==> config.mk <==
export PLATFORM = ihp-sg13g2
export DESIGN_NAME = fc_argmax_classifier
export DESIGN_NICKNAME = d
export VERILOG_FILES = /design/src/rtl/fc_pkg.sv /design/src/rtl/fc_logit_buf.sv /design/src/rtl/fc_argmax_classifier.sv
export SDC_FILE = /design/constraint.sdc
export NUM_CORES = 1
export LEC_CHECK = 0
export BUFFER_PORTS_ARGS = -buffer_cell sg13g2_buf_2
export CAP_MARGIN = 40
export CORE_ASPECT_RATIO = 1.75
export CORE_MARGIN = 24
export CORE_UTILIZATION = 64
export DETAILED_ROUTE_END_ITERATION = 8
export PLACE_DENSITY = 0.95
export SYNTH_ARGS = -nofsm -noshare
export SYNTH_HDL_FRONTEND = slang
export SYNTH_SLANG_ARGS = --single-unit
==> constraint.sdc <==
create_clock -name clk -period 3.1 [get_ports clk]
set_input_delay 0.155 -clock clk [delete_from_list [all_inputs] [get_ports clk]]
set_output_delay 0.155 -clock clk [all_outputs]
set_load 0.01 [all_outputs]
==> src/rtl/fc_pkg.sv <==
// Shared definitions for the fully-connected classifier tail.
package fc_pkg;

  localparam int unsigned FC_DATA_W      = 16;
  localparam int unsigned FC_NUM_CLASSES = 10;
  localparam int unsigned FC_IDX_W       = 4;

  typedef logic signed [FC_DATA_W-1:0] logit_t;

  typedef enum logic [1:0] {
    ACCUM = 2'd0,
    DRAIN = 2'd1,
    EMIT  = 2'd2
  } argmax_state_t;

endpackage

==> src/rtl/fc_logit_buf.sv <==
// Per-frame logit register file: one write port, one registered read port.
module fc_logit_buf
  import fc_pkg::*;
#(
  parameter int unsigned NUM_CLASSES = FC_NUM_CLASSES,
  parameter int unsigned DATA_W      = FC_DATA_W,
  parameter int unsigned IDX_W       = FC_IDX_W
) (
  input  logic              clk,
  input  logic              reset,
  input  logic              wr_en,
  input  logic [IDX_W-1:0]  wr_addr,
  input  logic [DATA_W-1:0] wr_data,
  input  logic [IDX_W-1:0]  rd_addr,
  output logic [DATA_W-1:0] rd_data
);

  logic [DATA_W-1:0] mem_q [NUM_CLASSES];
  logic [DATA_W-1:0] rd_data_d;
  logic [DATA_W-1:0] rd_data_q;

  // Storage is deliberately not reset so a frame survives for host readback.
  always_ff @(posedge clk) begin
    if (wr_en && (wr_addr < IDX_W'(NUM_CLASSES))) begin
      mem_q[wr_addr] <= wr_data;
    end
  end

  always_comb begin
    rd_data_d = '0;
    if (rd_addr < IDX_W'(NUM_CLASSES)) begin
      rd_data_d = mem_q[rd_addr];
    end
  end

  always_ff @(posedge clk) begin
    if (reset) begin
      rd_data_q <= '0;
    end else begin
      rd_data_q <= rd_data_d;
    end
  end

  assign rd_data = rd_data_q;

endmodule

==> src/rtl/fc_argmax_classifier.sv <==
// Streaming argmax over one frame of FC2 logits with a debug readback buffer.
module fc_argmax_classifier
  import fc_pkg::*;
#(
  parameter int unsigned NUM_CLASSES = FC_NUM_CLASSES,
  parameter int unsigned DATA_W      = FC_DATA_W,
  parameter int unsigned IDX_W       = FC_IDX_W
) (
  input  logic              clk,
  input  logic              reset,
  input  logic              in_valid,
  output logic              in_ready,
  input  logic [DATA_W-1:0] in_data,
  input  logic              in_last,
  output logic              out_valid,
  input  logic              out_ready,
  output logic [IDX_W-1:0]  out_class,
  output logic [DATA_W-1:0] out_score,
  output logic              out_err,
  input  logic [IDX_W-1:0]  rd_addr,
  output logic [DATA_W-1:0] rd_data
);

  argmax_state_t            state_q, state_d;
  logic [IDX_W-1:0]         cnt_q, cnt_d;
  logic signed [DATA_W-1:0] max_q, max_d;
  logic [IDX_W-1:0]         idx_q, idx_d;
  logic                     err_q, err_d;
  logic                     out_valid_q, out_valid_d;
  logic                     in_ready_q, in_ready_d;

  logic                     accept;
  logic                     buf_we;
  logic [IDX_W-1:0]         cnt_inc;

  assign accept  = in_valid && in_ready_q;
  assign cnt_inc = cnt_q + IDX_W'(1);

  // Next-state, running max and handshake control.
  always_comb begin
    state_d     = state_q;
    cnt_d       = cnt_q;
    max_d       = max_q;
    idx_d       = idx_q;
    err_d       = err_q;
    out_valid_d = out_valid_q;
    in_ready_d  = in_ready_q;
    buf_we      = 1'b0;

    case (state_q)
      ACCUM: begin
        if (accept) begin
          buf_we = 1'b1;
          cnt_d  = cnt_inc;
          // Strict greater-than keeps the lowest index on ties.
          if ((cnt_q == '0) || ($signed(in_data) > max_q)) begin
            max_d = $signed(in_data);
            idx_d = cnt_q;
          end
          if (in_last) begin
            state_d     = EMIT;
            err_d       = (cnt_inc != IDX_W'(NUM_CLASSES));
            out_valid_d = 1'b1;
            in_ready_d  = 1'b0;
          end else if (cnt_inc == IDX_W'(NUM_CLASSES)) begin
            state_d = DRAIN;
            err_d   = 1'b1;
          end
        end
      end
      DRAIN: begin
        if (accept && in_last) begin
          state_d     = EMIT;
          out_valid_d = 1'b1;
          in_ready_d  = 1'b0;
        end
      end
      EMIT: begin
        if (out_ready) begin
          state_d     = ACCUM;
          cnt_d       = '0;
          out_valid_d = 1'b0;
          in_ready_d  = 1'b1;
        end
      end
      default: begin
        state_d     = ACCUM;
        cnt_d       = '0;
        out_valid_d = 1'b0;
        in_ready_d  = 1'b1;
      end
    endcase
  end

  always_ff @(posedge clk) begin
    if (reset) begin
      state_q     <= ACCUM;
      cnt_q       <= '0;
      max_q       <= '0;
      idx_q       <= '0;
      err_q       <= 1'b0;
      out_valid_q <= 1'b0;
      in_ready_q  <= 1'b1;
    end else begin
      state_q     <= state_d;
      cnt_q       <= cnt_d;
      max_q       <= max_d;
      idx_q       <= idx_d;
      err_q       <= err_d;
      out_valid_q <= out_valid_d;
      in_ready_q  <= in_ready_d;
    end
  end

  fc_logit_buf #(
    .NUM_CLASSES (NUM_CLASSES),
    .DATA_W      (DATA_W),
    .IDX_W       (IDX_W)
  ) u_logit_buf (
    .clk     (clk),
    .reset   (reset),
    .wr_en   (buf_we),
    .wr_addr (cnt_q),
    .wr_data (in_data),
    .rd_addr (rd_addr),
    .rd_data (rd_data)
  );

  assign in_ready  = in_ready_q;
  assign out_valid = out_valid_q;
  assign out_class = idx_q;
  assign out_score = max_q;
  assign out_err   = err_q;

endmodule

# [After elaboration in Yosys (flattened, before gate mapping)]
# Memory sizes are Yosys's and may differ from the RTL's. A register that Yosys moved wholly into a read port is not among the register bits.
# Cells that the tools add are included.
[word_totals] ramBits=160 mem_count=1 input_bits=25 elab_cells=61 register_bits=29 out_inout_bits=39
[memory_table] memory="u_logit_buf.mem_q" depth=10 width=16 rd=1 rd_ports_with_merged_regs=1 wr=1 line_no="fc_logit_buf.sv:18" rtl="logic [DATA_W-1:0] mem_q [NUM_CLASSES];"
[op_classes] addsub=1 n_lt_le_gt_ge=3 bitwise_logic=2 reduce_logical=13 eq_ne=9 n_mux=25
[op_table] operator="greater-than comparator 16 bit" count=1
[op_table] operator="two-way mux 1 bit" count=14
[op_table] operator="case mux 4 bit (3 select lines)" count=1
[op_table] operator="two-way mux 2 bit" count=5
[op_table] operator="AND reduction 3 bit" count=3
[op_table] operator="less-than comparator 4 bit, second input constant" count=2
[op_table] operator="two-way mux 4 bit" count=2
[op_table] operator="!= test 2 bit, second input constant" count=4
[op_table] operator="AND reduction 4 bit" count=2
[op_table] operator="case mux 1 bit (3 select lines)" count=2
[op_table] operator="case mux 2 bit (3 select lines)" count=1
[op_table] operator="adder 4 x 1 -> 4 bit, second input constant" count=1
[op_table] operator="equality test 4 bit, second input constant" count=1
[op_table] operator="zero test 4 bit" count=1
[op_table] operator="!= test 4 bit, second input constant" count=1
[op_table] operator="logical AND 1 bit" count=3
[op_table] operator="!= test 3 bit, second input constant" count=1
[op_table] operator="equality test 2 x 1 -> 1 bit, second input constant" count=1
[op_table] operator="equality test 2 bit, second input constant" count=1
[op_table] operator="zero test 2 bit" count=1
[op_table] operator="NOT 1 bit" count=2
[op_table] operator="nonzero test 2 bit" count=1
[op_table] operator="OR reduction 2 bit" count=1
[op_table] operator="logical OR 1 bit" count=1

# [Longest topological paths before layout]
# Gate-level depths: netlist of the first run.
[depth] depth_word=6 mapped_depth=10

# [Cells and area by module]
# Synthesis of the first run repeated with hierarchy kept, for this count alone.
[hier_totals] hier_cells=728 hier_area_um2=17841.0
[modules_own_cells] module="fc_logit_buf" seq_area_each_um2=8622.0 area_each_um2=14605.9 n_inst=1 cells_per_inst=523
[modules_own_cells] module="fc_argmax_classifier" seq_area_each_um2=1420.7 area_each_um2=3235.1 n_inst=1 cells_per_inst=205

# [Worst setup path after synthesis of the first run]
# No wires, ideal clock.
[synth_timing] path_type="input-to-reg" from="input port in_data[5]" to="register max_q[10], in the netlist out_score[10]" path_buffers=2 cell_stages=9 arrival_ns=1.202 slack_ns=1.776 path_cell_list="buf_8 xor2_1 nor4_2 nand4_1 nor3_2 nor4_2 nor2_2 buf_8 mux2_1"
[synth_via] elab_chain_cells=3
[synth_rtl] item="start, declared" line_no="fc_argmax_classifier.sv:13" rtl="input logic [DATA_W-1:0] in_data,"
[synth_rtl] item="greater-than comparator 16 bit" line_no="fc_argmax_classifier.sv:56" rtl="if ((cnt_q == '0) || ($signed(in_data) > max_q)) begin"
[synth_rtl] item="logical OR 1 bit" line_no="fc_argmax_classifier.sv:56"
[synth_rtl] item="AND reduction 3 bit (no source line)"
[synth_rtl] item="end signal, assigned" line_no="fc_argmax_classifier.sv:107" rtl="max_q <= max_d;"
[synth_rtl] item="end, declared" line_no="fc_argmax_classifier.sv:26" rtl="logic signed [DATA_W-1:0] max_q, max_d;"
# No other way between the ends.
# A chain may end at the register's enable or synchronous reset.

# [Final worst setup path of the first run]
[layout_timing] from="register in_ready_q, in the netlist in_ready" to="register max_q[11], in the netlist out_score[11]"
[layout_via] elab_chain_cells=2
[layout_rtl] item="start, declared" line_no="fc_argmax_classifier.sv:30" rtl="logic in_ready_q, in_ready_d;"
[layout_rtl] item="start signal, assigned" line_no="fc_argmax_classifier.sv:111" rtl="in_ready_q <= in_ready_d;"
[layout_rtl] item="logical AND 1 bit" line_no="fc_argmax_classifier.sv:36" rtl="assign accept = in_valid && in_ready_q;"
[layout_rtl] item="AND reduction 3 bit (no source line)"
# No other way between the ends.

==> key figures, run 1 <==
STA
  – Final setup fails: 0
  – Hold Vio Cnt, Final: 0
  – Final worst path period share: 0.6582
  – RSZ-0062 raised after global routing: false
  – Setup TNS: 0 ns
  – Max Clk Rate: ~500 MHz
  – Slew of the pin with the lowest slew margin: slightly above 0.7 ns
  – Rel. slew slack: 0.7140
  – Clock Skew: around 0.013 ns
  – Post-route minimum period: slightly above 2 ns
  – Final setup margin: approximately 1.1 ns
  – Pins over their slew limit: 0
  – Max-fanout violation count: 0

Global route
  – Total track usage: 0.09394
  – Largest net degree at the start of global routing: 9
  – Antenna violations before repair: 0
  – First-pass GRT wire length: about 50 mm
  – Number of global-route vias before repair: ~6700
  – Grt ovf: 0

Final layout
  – Final core utilization: 0.7735
  – # nets final: ~1100
  – Area added between synthesis and finish: 18.75%
  – Ant. Diodes: 0
  – Proportion of layout cells with a drive suffix above 1: 0.1027
  – Most frequent cells in the layout: dfrbpq_1 (205), tiehi (205), mux2_1 (138)

Floorplanning
  – Die Y: 266.9 µm
  – Area of the die: between 0.04 and 0.05 mm²
  – Die W: 173.1 µm
  – Starting Density: 0.6514
  – # Taps: 0
  – Placeable Area: ~0.027 mm²
  – # rows: 57
  – Io pins: 64

Clock network
  – TritonCTS clock tree: done
  – Clk pin slew, worst setup/hold paths: 0.03 ns
  – CTS Buf Count: 31
  – Htree depth: 2
  – Root buffer cell: buf_8
  – Clock latency on the worst-skew pair: ~0.3 ns
  – CTS Sinks: 205
  – Hold_buf cts: 0
  – Setup bufs post-CTS: 0
  – Number of resized instances in the post-cts repair step: 0
  – CTS max path bufs: 3

Setup path
  – CP endpoint kind: register
  – Crit path arrival time: roughly 2.2 ns
  – R2R Setup Slk: 1.06 ns
  – Worst Setup Start Kind: register
  – R2R Path End: out_score[11]
  – Crit-path max FO: 8
  – Worst r2r path cells: 8
  – CP required: around 3.3 ns
  – Worst reg2reg startpoint: in_ready
  – CP Class: reg2reg

Synthesis
  – Post-synthesis mux area share: 0.2474
  – Synthesized area: between 0.015 and 0.02 mm²
  – YS warnings: 1
  – XOR/XNOR Fraction of Synth Area: 0.007458
  – Post-synth cell types: 32
  – Yosys reg bits: around 210
  – Simple-Gate Fraction of Synth Area: 0.08836
  – Largest family of logic cells by synthesized area: multiplexers
  – Post-synthesis sequential area ratio: 0.5733
  – Mapped Avg Cell Area: about 24 µm²
  – Syn Inst Count: 737
  – Post-synthesis compound-gate area fraction: 0.03967

Run
  – Max-cap violations: 0

Route
  – ANT nets after route: 0
  – Via density: between 6 and 7
  – Iteration-0 DRC count of the detailed router: roughly 510
  – Via count: 6601
  – Routed WL per cell: ~32 µm
  – Post-Route WL: 33.13 mm
  – DRC: 0
  – First-pass DRT Iterations: 5

Placed design
  – Place WS: around 1.1 ns
  – DP HPWL: 22.99 mm
  – RePlAce Congestion: 0.5056
  – PortBufs: 63

Power and ir drop
  – Max IR drop VDD: 3.565 mV
  – Lkg Pwr: between 500 and 600 nW
  – PwrDens: approximately 330 mW/mm²

Hold path
  – WHS Path Cells: 2
  – Hold Path Class: in2reg
  – Hold Path Origin: reset
  – WHS Endpoint: out_score[0]

Status
  – Run status: completed
==> critical path, cell delays in order (launching register included) <==
cell,delay (ns)
dfrbpq_1,0.22
nand2_1,0.10
nor3_2,0.16
buf_1,0.20
nand3_1,0.31
o21ai_1,0.29
nor2_2,0.22
buf_1,0.23
mux2_1,0.19
==> sequential cells by signal, indices dropped and copies added, names as in the netlist <==
| register | count |
|---|---|
| u_logit_buf.rd_data | 16 |
| state_q | 2 |
| in_ready | 1 |
| cnt_q | 4 |
| out_valid | 1 |
| u_logit_buf.mem_q | 160 |
| out_score | 16 |
| out_class | 4 |
| out_err | 1 |
==> worst max path at each step <==
| stage | startpoint | slack (ns) | depth (start not counted) | endpoint |
|---|---|---|---|---|
| 5_1_grt | in_ready | 0.89 | 8 | out_score[11] |
| 3_5_place_dp | in_ready | 1.10 | 8 | out_score[11] |
| 4_1_cts | in_ready | 1.08 | 8 | out_score[11] |
| 2_1_floorplan | in_data[5] | 1.78 | 9 | out_score[10] |
| 3_3_place_gp | in_valid | 1.23 | 8 | u_logit_buf.mem_q[2][10] |
| 6_report | in_ready | 1.06 | 8 | out_score[11] |
==> where the power goes <==
part | total (W) | internal [W] | switching, W
sequential | 0.00413 | 0.00400 | 0.000133
clock | 0.00220 | 0.00145 | 0.000757
combinational | 0.000605 | 0.000335 | 0.000270
==> area by class of cell <==
| cell class | count | area [µm²] |
|---|---|---|
| Clock buffer | 34 | 1412 |
| Fill cell | 950 | 6089 |
| Inverter | 18 | 101.6 |
| Multi-Input combinational cell | 442 | 6706 |
| Sequential cell | 205 | 10040 |
| Tie cell | 205 | 1488 |
| Timing Repair Buffer | 128 | 1051 |
==> cells in the mapped netlist <==
cell	n	area [µm²]
dfrbpq_1	205	10040
mux2_1	138	2504
o21ai_1	56	508.0
nor2b_1	52	471.7
mux4_1	48	1829
nand2_1	45	326.6
buf_1	42	304.8
buf_2	19	172.4
nor2_1	17	123.4
inv_1	16	87.09
a21oi_1	15	136.1
nand2b_1	12	108.9
nand3_1	10	90.72
nand4_1	9	97.98
buf_4	6	87.09
nor3_1	5	45.36
or3_1	5	63.50
xor2_1	5	72.58
buf_8	4	94.35
nor4_1	4	43.55
xnor2_1	4	58.06
and2_1	3	27.22
nor3_2	3	48.99
a221oi_1	2	29.03
a22oi_1	2	21.70
inv_2	2	14.52
nor4_2	2	43.55
or2_1	2	18.14
and3_1	1	12.70
nor2_2	1	10.89
or4_1	1	14.52
tiehi	1	7.258
==> kinds of logic (layout without fill, tap and decap cells) <==
kind of cell	after synthesis	after routing
DFF	205	205
muxes	186	186
and+or+nand+nor	172	172
buffers and inverters	89	180
AOI/OAI and AO/OA	75	75
xor gates and xnor gates	9	9
other	1	205
==> metrics by stage <==
| stage | hold slack [ns] | cells | area (µm²) | total power [W] |
|---|---|---|---|---|
| 4_1_cts | 0.01951 | 1032 | 20800 | 0.006928 |
| 2_1_floorplan | 0.2414 | 941 | 19000 | 0.004568 |
| 3_3_place_gp | 0.2708 | 998 | 19390 | 0.004691 |
| 6_report | 0.03858 | 1032 | 20800 | 0.006940 |
| 5_1_grt | 0.02005 | 1032 | 20800 | 0.007105 |
| 3_5_place_dp | 0.2751 | 998 | 19390 | 0.004729 |
==> per-layer routing <==
| layer | global-route usage | routed length, µm | vias up |
|---|---|---|---|
| Metal1 | - | - | 3215 |
| Metal2 | 0.2701 | 19490 | 3141 |
| Metal3 | 0.1185 | 11980 | 245 |
| Metal4 | 0.004628 | 1664 | 0 |
| Metal5 | 0 | 0 | - |
Power figures use the tool's default switching activity.
==> run 2, diff against run 1 <==
Settings changed: CORE_UTILIZATION 64 to 54, PLACE_DENSITY 0.95 to 0.88.
Clock period 3.1 ns to 1.6 ns, I/O delays scaled along.
==> run 2 against run 1 <==
  * Core utilization fell by 11 points
  * Largest cell class unchanged
  * Sequential power rose by 93%
  * Global-route usage fell by 1.6 points
  * Flip-flop and latch count did not move
  * Non-clock buffer count rose by 32
  * Hold slack got worse by 0.012 ns
==> key figures, run 2 (synthesis results as in run 1) <==
Status
  – Run status: completed

Final layout
  – Most frequent cells in the layout: dfrbpq_1 (205), tiehi (205), mux2_1 (138)
  – Area taken by multi-input logic gates: 0.006737 mm²
  – Max reg flops: 160
  – Proportion of layout cells with a drive suffix above 1: 0.1241
  – # nets final: approximately 1100
  – Fillers: 1354
  – Area added between synthesis and finish: 21.01%
  – Top reg by flops: u_logit_buf.mem_q
  – Layout Cells excl Fill: 1064
  – Ant. Diodes: 0
  – Register area: around 0.010 mm²
  – Final core utilization: 0.6658

Setup path
  – Crit-path max FO: 8
  – Worst r2r path cells: 8
  – CP top delay family: simple AND/OR/NAND/NOR gates
  – Crit path arrival time: roughly 1.8 ns
  – Cell mode on critical path: nor4_2
  – CP Class: reg2reg
  – Worst path depth: 8
  – Worst Setup Start Kind: register
  – Worst path max stage delay: 0.23 ns
  – Worst Path Buf+Inv: 1
  – Worst path slowest cell: nor4_2
  – Worst-path cell chain: xor2_1, nor4_2, nand4_1, nor3_2, nor4_2, nor2_2, buf_4, mux2_1
  – CP required: between 1.5 and 2 ns
  – CP endpoint kind: register

Clock network
  – CTS Sinks: slightly above 200
  – CTS Buf Count: 31
  – Root buffer cell: buf_8
  – TritonCTS clock tree: done
  – CTS max path bufs: 3
  – Htree depth: 2
  – Clk pin slew, worst setup/hold paths: about 0.03 ns
  – Clock latency on the worst-skew pair: a little under 0.3 ns

Floorplanning
  – # Taps: 0
  – Io pins: 64
  – Placeable Area: around 0.032 mm²
  – Area of the die: about 0.053 mm²
  – Die Y: about 290 µm
  – Starting Density: 0.5502
  – Die W: roughly 180 µm
  – # rows: just over 60

Route
  – Via density: 6.025
  – DRC: 0
  – DR WL Metal4: approximately 1.1 mm
  – ANT nets after route: 0
  – DR WL Metal3: about 11 mm
  – Post-Route WL: around 31 mm
  – Wire length on Metal2: about 19 mm
  – First-pass DRT Iterations: 4
  – Iteration-0 DRC count of the detailed router: a little under 400
  – Via count: between 6000 and 7000
  – Routed WL per cell: ~29 µm

Placed design
  – PortBufs: 63
  – DP HPWL: 23.61 mm
  – RePlAce Congestion: ~0.51
  – Placed Cells: between 1000 and 1500

Global route
  – First-pass GRT wire length: around 47 mm
  – Number of global-route vias before repair: 6495
  – Largest net degree at the start of global routing: 9
  – Grt ovf: 0
  – Total track usage: 0.07829
  – Antenna violations before repair: 0

Power and ir drop
  – Sw Ratio: 0.1633
  – Max IR drop VDD: 9.741 mV
  – Sequential Power Share: 0.595
  – PwrDens: 632.9 mW/mm²
  – Int Pwr: roughly 0.011 W
  – Switch Pwr: 0.002191 W
  – Clk pwr share: 0.317
  – Lkg Pwr: 826.7 nW
  – Comb power frac: 0.088

STA
  – Final worst path period share: 0.9884
  – Max Clk Rate: between 600 and 700 MHz
  – Hold Vio Cnt, Final: 0
  – Final hold slack: about 0.026 ns
  – Slew of the pin with the lowest slew margin: 0.3654 ns
  – Setup TNS: 0 ns
  – Clock Skew: between 0.007 and 0.008 ns
  – Pins over their slew limit: 0
  – Max-fanout violation count: 0
  – Post-route minimum period: between 1.5 and 2 ns
  – Final setup fails: 0
  – Rel. slew slack: 0.8543

Hold path
  – WHS Path Cells: 2
  – Hold Path Class: in2reg

Run
  – Max-cap violations: 0
[run 2: final timing paths]
kind / startpoint / endpoint / slack (ns)
worst max-delay path: out_score[5] / out_score[10] / 0.02
worst min-delay path: in_data[15] / u_logit_buf.mem_q[3][15] / 0.03
worst max register to register: out_score[5] / out_score[10] / 0.02
worst min register to register: u_logit_buf.mem_q[5][0] / u_logit_buf.mem_q[5][0] / 0.28
[run 2: metrics by stage]
step                      area, µm²  setup WS [ns]  total power (W)
after detailed placement      19620       -0.01583         0.009175
after CTS                     21110        0.01061          0.01340
final                         21200        0.01849          0.01342
after floorplan               19000         0.2795         0.008850
after global routing          21200       -0.02537          0.01374
after global placement        19620       -0.02731         0.009116
[run 2: final cells by class]
type                       instances  share of cell area
sequential                       205              0.4738
clock buffer                      34             0.06660
inverter                          18            0.004794
multi-input combinational        442              0.3178
timing repair buffer             160             0.06677
tie                              205             0.07019
[run 2: worst register-to-register path, delay by kind of cell, from the launching register on]
kind,cells,stage delay (ns)
flip-flops,1,0.20
AND/OR/NAND/NOR,5,0.80
buffers and inverters,1,0.17
multiplexers,1,0.17
XOR/XNOR,1,0.12
[run 2: what timing repair did]
item                                    CTS  global route
resized for setup                         0             9
endpoints found under the hold margin     2             0
setup buffers                             3             5
hold buffers                              2             0
endpoints found under the setup margin   10           108
pin swaps                                 2             3
[run 2: power groups by stage]
| stage | clock network (W) | logic [W] | registers, W |
|---|---|---|---|
| floorplan | 0 | 0.000894 | 0.00796 |
| global placement | 0 | 0.00110 | 0.00801 |
| detailed placement | 0 | 0.00114 | 0.00804 |
| CTS | 0.00426 | 0.00115 | 0.00798 |
| global route | 0.00444 | 0.00128 | 0.00803 |
| finish | 0.00425 | 0.00118 | 0.00799 |
[run 2: per-layer routing]
layer / vias up / global-route usage / part of all wire
Metal5: - / 0 / 0
Metal4: 0 / 0.003833 / 0.036
Metal1: 3286 / - / -
Metal3: 163 / 0.09869 / 0.36
Metal2: 2962 / 0.2257 / 0.60
==> run 3, diff against run 2 <==
Settings changed: CORE_UTILIZATION 54 to 60, PLACE_DENSITY 0.88 to 0.92, REMOVE_ABC_BUFFERS set to 1.
Clock period 1.6 ns to 1.8 ns, I/O delays scaled along.
==> run 3 against run 2 <==
  * Flip-flop and latch count is the same
  * Die area shrank 7.9%
  * Sequential power shrank 11%
  * Setup slack gained 0.078 ns
  * Critical path type unchanged
==> key figures, run 3 (synthesis results as in run 1) <==
Status
  – Run status: completed

Final layout
  – Max reg flops: 160
  – Ant. Diodes: 0
  – # nets final: 1072
  – Register area: approximately 0.010 mm²
  – Final core utilization: 0.7286
  – Top reg by flops: u_logit_buf.mem_q
  – Fillers: between 1000 and 1500
  – Most frequent cells in the layout: dfrbpq_1 (205), tiehi (205), mux2_1 (138)
  – Area taken by multi-input logic gates: about 0.0067 mm²
  – Area added between synthesis and finish: 19.77%
  – Proportion of layout cells with a drive suffix above 1: 0.1116

Floorplanning
  – # rows: 59
  – Placeable Area: 0.02880 mm²
  – Die Y: about 270 µm
  – # Taps: 0
  – Io pins: 64
  – Starting Density: 0.6083
  – Die W: 177.2 µm
  – Area of the die: a little under 0.05 mm²

Setup path
  – CP top delay family: simple AND/OR/NAND/NOR gates
  – Crit-path max FO: 8
  – Worst r2r path cells: 6
  – Crit path arrival time: roughly 1.9 ns
  – Worst reg2reg startpoint: in_ready
  – Worst Path Buf+Inv: 1
  – CP required: 1.97 ns
  – R2R Setup Slk: between 0.09 and 0.1 ns
  – Worst Setup Start Kind: register
  – Cell mode on critical path: nand2_1
  – CP Class: reg2reg
  – Worst path max stage delay: 0.39 ns
  – CP endpoint kind: register
  – Worst-path cell chain: nand2_1, nor3_2, nand2_1, nor4_1, buf_1, mux2_1
  – R2R Path End: u_logit_buf.mem_q[3][5]
  – Worst path slowest cell: buf_1

Power and ir drop
  – Total power: around 0.012 W
  – Lkg Pwr: about 650 nW
  – Max IR drop VDD: about 11 mV
  – PwrDens: approximately 570 mW/mm²

STA
  – Post-route minimum period: 1.704 ns
  – RSZ-0062 raised after global routing: false
  – Max Clk Rate: roughly 600 MHz
  – Hold Vio Cnt, Final: 0
  – Final worst path period share: 0.9466
  – Pins over their slew limit: 0
  – Final setup fails: 0
  – Slew of the pin with the lowest slew margin: roughly 0.37 ns
  – Clock Skew: 0.007402 ns
  – Rel. slew slack: 0.8509
  – Max-fanout violation count: 0

Global route
  – Grt ovf: 0
  – Antenna violations before repair: 0
  – Metal3 usage: 0.1215
  – GRT Max-Usage Layer: Metal2
  – Largest net degree at the start of global routing: 9
  – Total track usage: 0.09258
  – Number of global-route vias before repair: 6556
  – First-pass GRT wire length: approximately 51 mm
  – Metal2 GRT Util: 0.2611
  – Metal4 Usage GRT: 0.002459

Route
  – First-pass DRT Iterations: 4
  – DRC: 0
  – Via count: roughly 6600
  – Routed WL per cell: approximately 32 µm
  – Iteration-0 DRC count of the detailed router: 512
  – Via density: roughly 6.3
  – ANT nets after route: 0
  – Post-Route WL: roughly 34 mm

Placed design
  – DP HPWL: around 24 mm
  – PortBufs: 63
  – RePlAce Congestion: around 0.50

Hold path
  – Hold Path Origin: in_data[4]
  – Hold Path Class: in2reg
  – WHS Path Cells: 2
  – WHS Endpoint: u_logit_buf.mem_q[4][4]

Clock network
  – Clock latency on the worst-skew pair: 0.30 ns
  – CTS Sinks: between 200 and 250
  – Number of resized instances in the post-cts repair step: 0
  – CTS Buf Count: 31
  – Setup bufs post-CTS: 0
  – Htree depth: 2
  – CTS max path bufs: 3
  – Clk pin slew, worst setup/hold paths: roughly 0.03 ns
  – Root buffer cell: buf_8
  – TritonCTS clock tree: done

Run
  – Max-cap violations: 0
[run 3: changes by cell type in the layout (fill, tap and decap cells not counted), moves of 2 or more]
cell,previous run,this run
nor4_2,4,2
nor4_1,2,4
buf_1,72,68
buf_2,73,71
buf_4,12,2
[run 3: layout make-up]
class                      count  area share
inverter                      18    0.004843
sequential                   205      0.4787
tie                          205     0.07092
clock buffer                  34     0.06728
timing repair buffer         144     0.05864
multi-input combinational    442      0.3196
[run 3: how the worst max path moves through the flow]
stage | start | endpoint | cells past startpoint
2_1_floorplan | in_ready | out_class[1] | 6
3_3_place_gp | in_ready | u_logit_buf.mem_q[3][15] | 6
3_5_place_dp | in_ready | u_logit_buf.mem_q[3][5] | 6
4_1_cts | in_ready | u_logit_buf.mem_q[3][5] | 6
5_1_grt | in_ready | u_logit_buf.mem_q[3][6] | 6
6_report | in_ready | u_logit_buf.mem_q[3][5] | 6
[run 3: stage by stage]
step | hold WS [ns] | cell area (µm²) | worst slack [ns] | cells | setup TNS (ns)
finish | 0.04395 | 20980 | 0.09609 | 1048 | 0
global route | 0.02191 | 20980 | 0.03804 | 1048 | 0
CTS | 0.02747 | 20980 | 0.1403 | 1048 | 0
detailed placement | 0.2796 | 19550 | 0.1593 | 1013 | 0
global placement | 0.2717 | 19550 | 0.2248 | 1013 | 0
floorplan | 0.1427 | 18340 | -0.4204 | 870 | -19.67
[run 3: layer usage]
metal | vias up | wire length (µm)
Metal4 | 0 | 1720
Metal3 | 239 | 12780
Metal2 | 3136 | 19430
Metal5 | - | 0
Metal1 | 3242 | -
[run 3: where the power goes]
group | total [W] | switching (W) | internal, W
combinational | 0.00107 | 0.000478 | 0.000591
clock | 0.00380 | 0.00131 | 0.00249
sequential | 0.00711 | 0.000217 | 0.00689
[run 3: worst reg2reg max path: cells and delay by family (launching register included)]
family,cells,stage delay [ns]
and+or+nand+nor,4,0.72
buffers and inverters,1,0.39
muxes,1,0.26
DFF,1,0.22
[run 3: timing repair]
item | in CTS | in global routing
setup endpoints to repair | 0 | 0
endpoints found under the hold margin | 1 | 0
hold buffers | 1 | 0
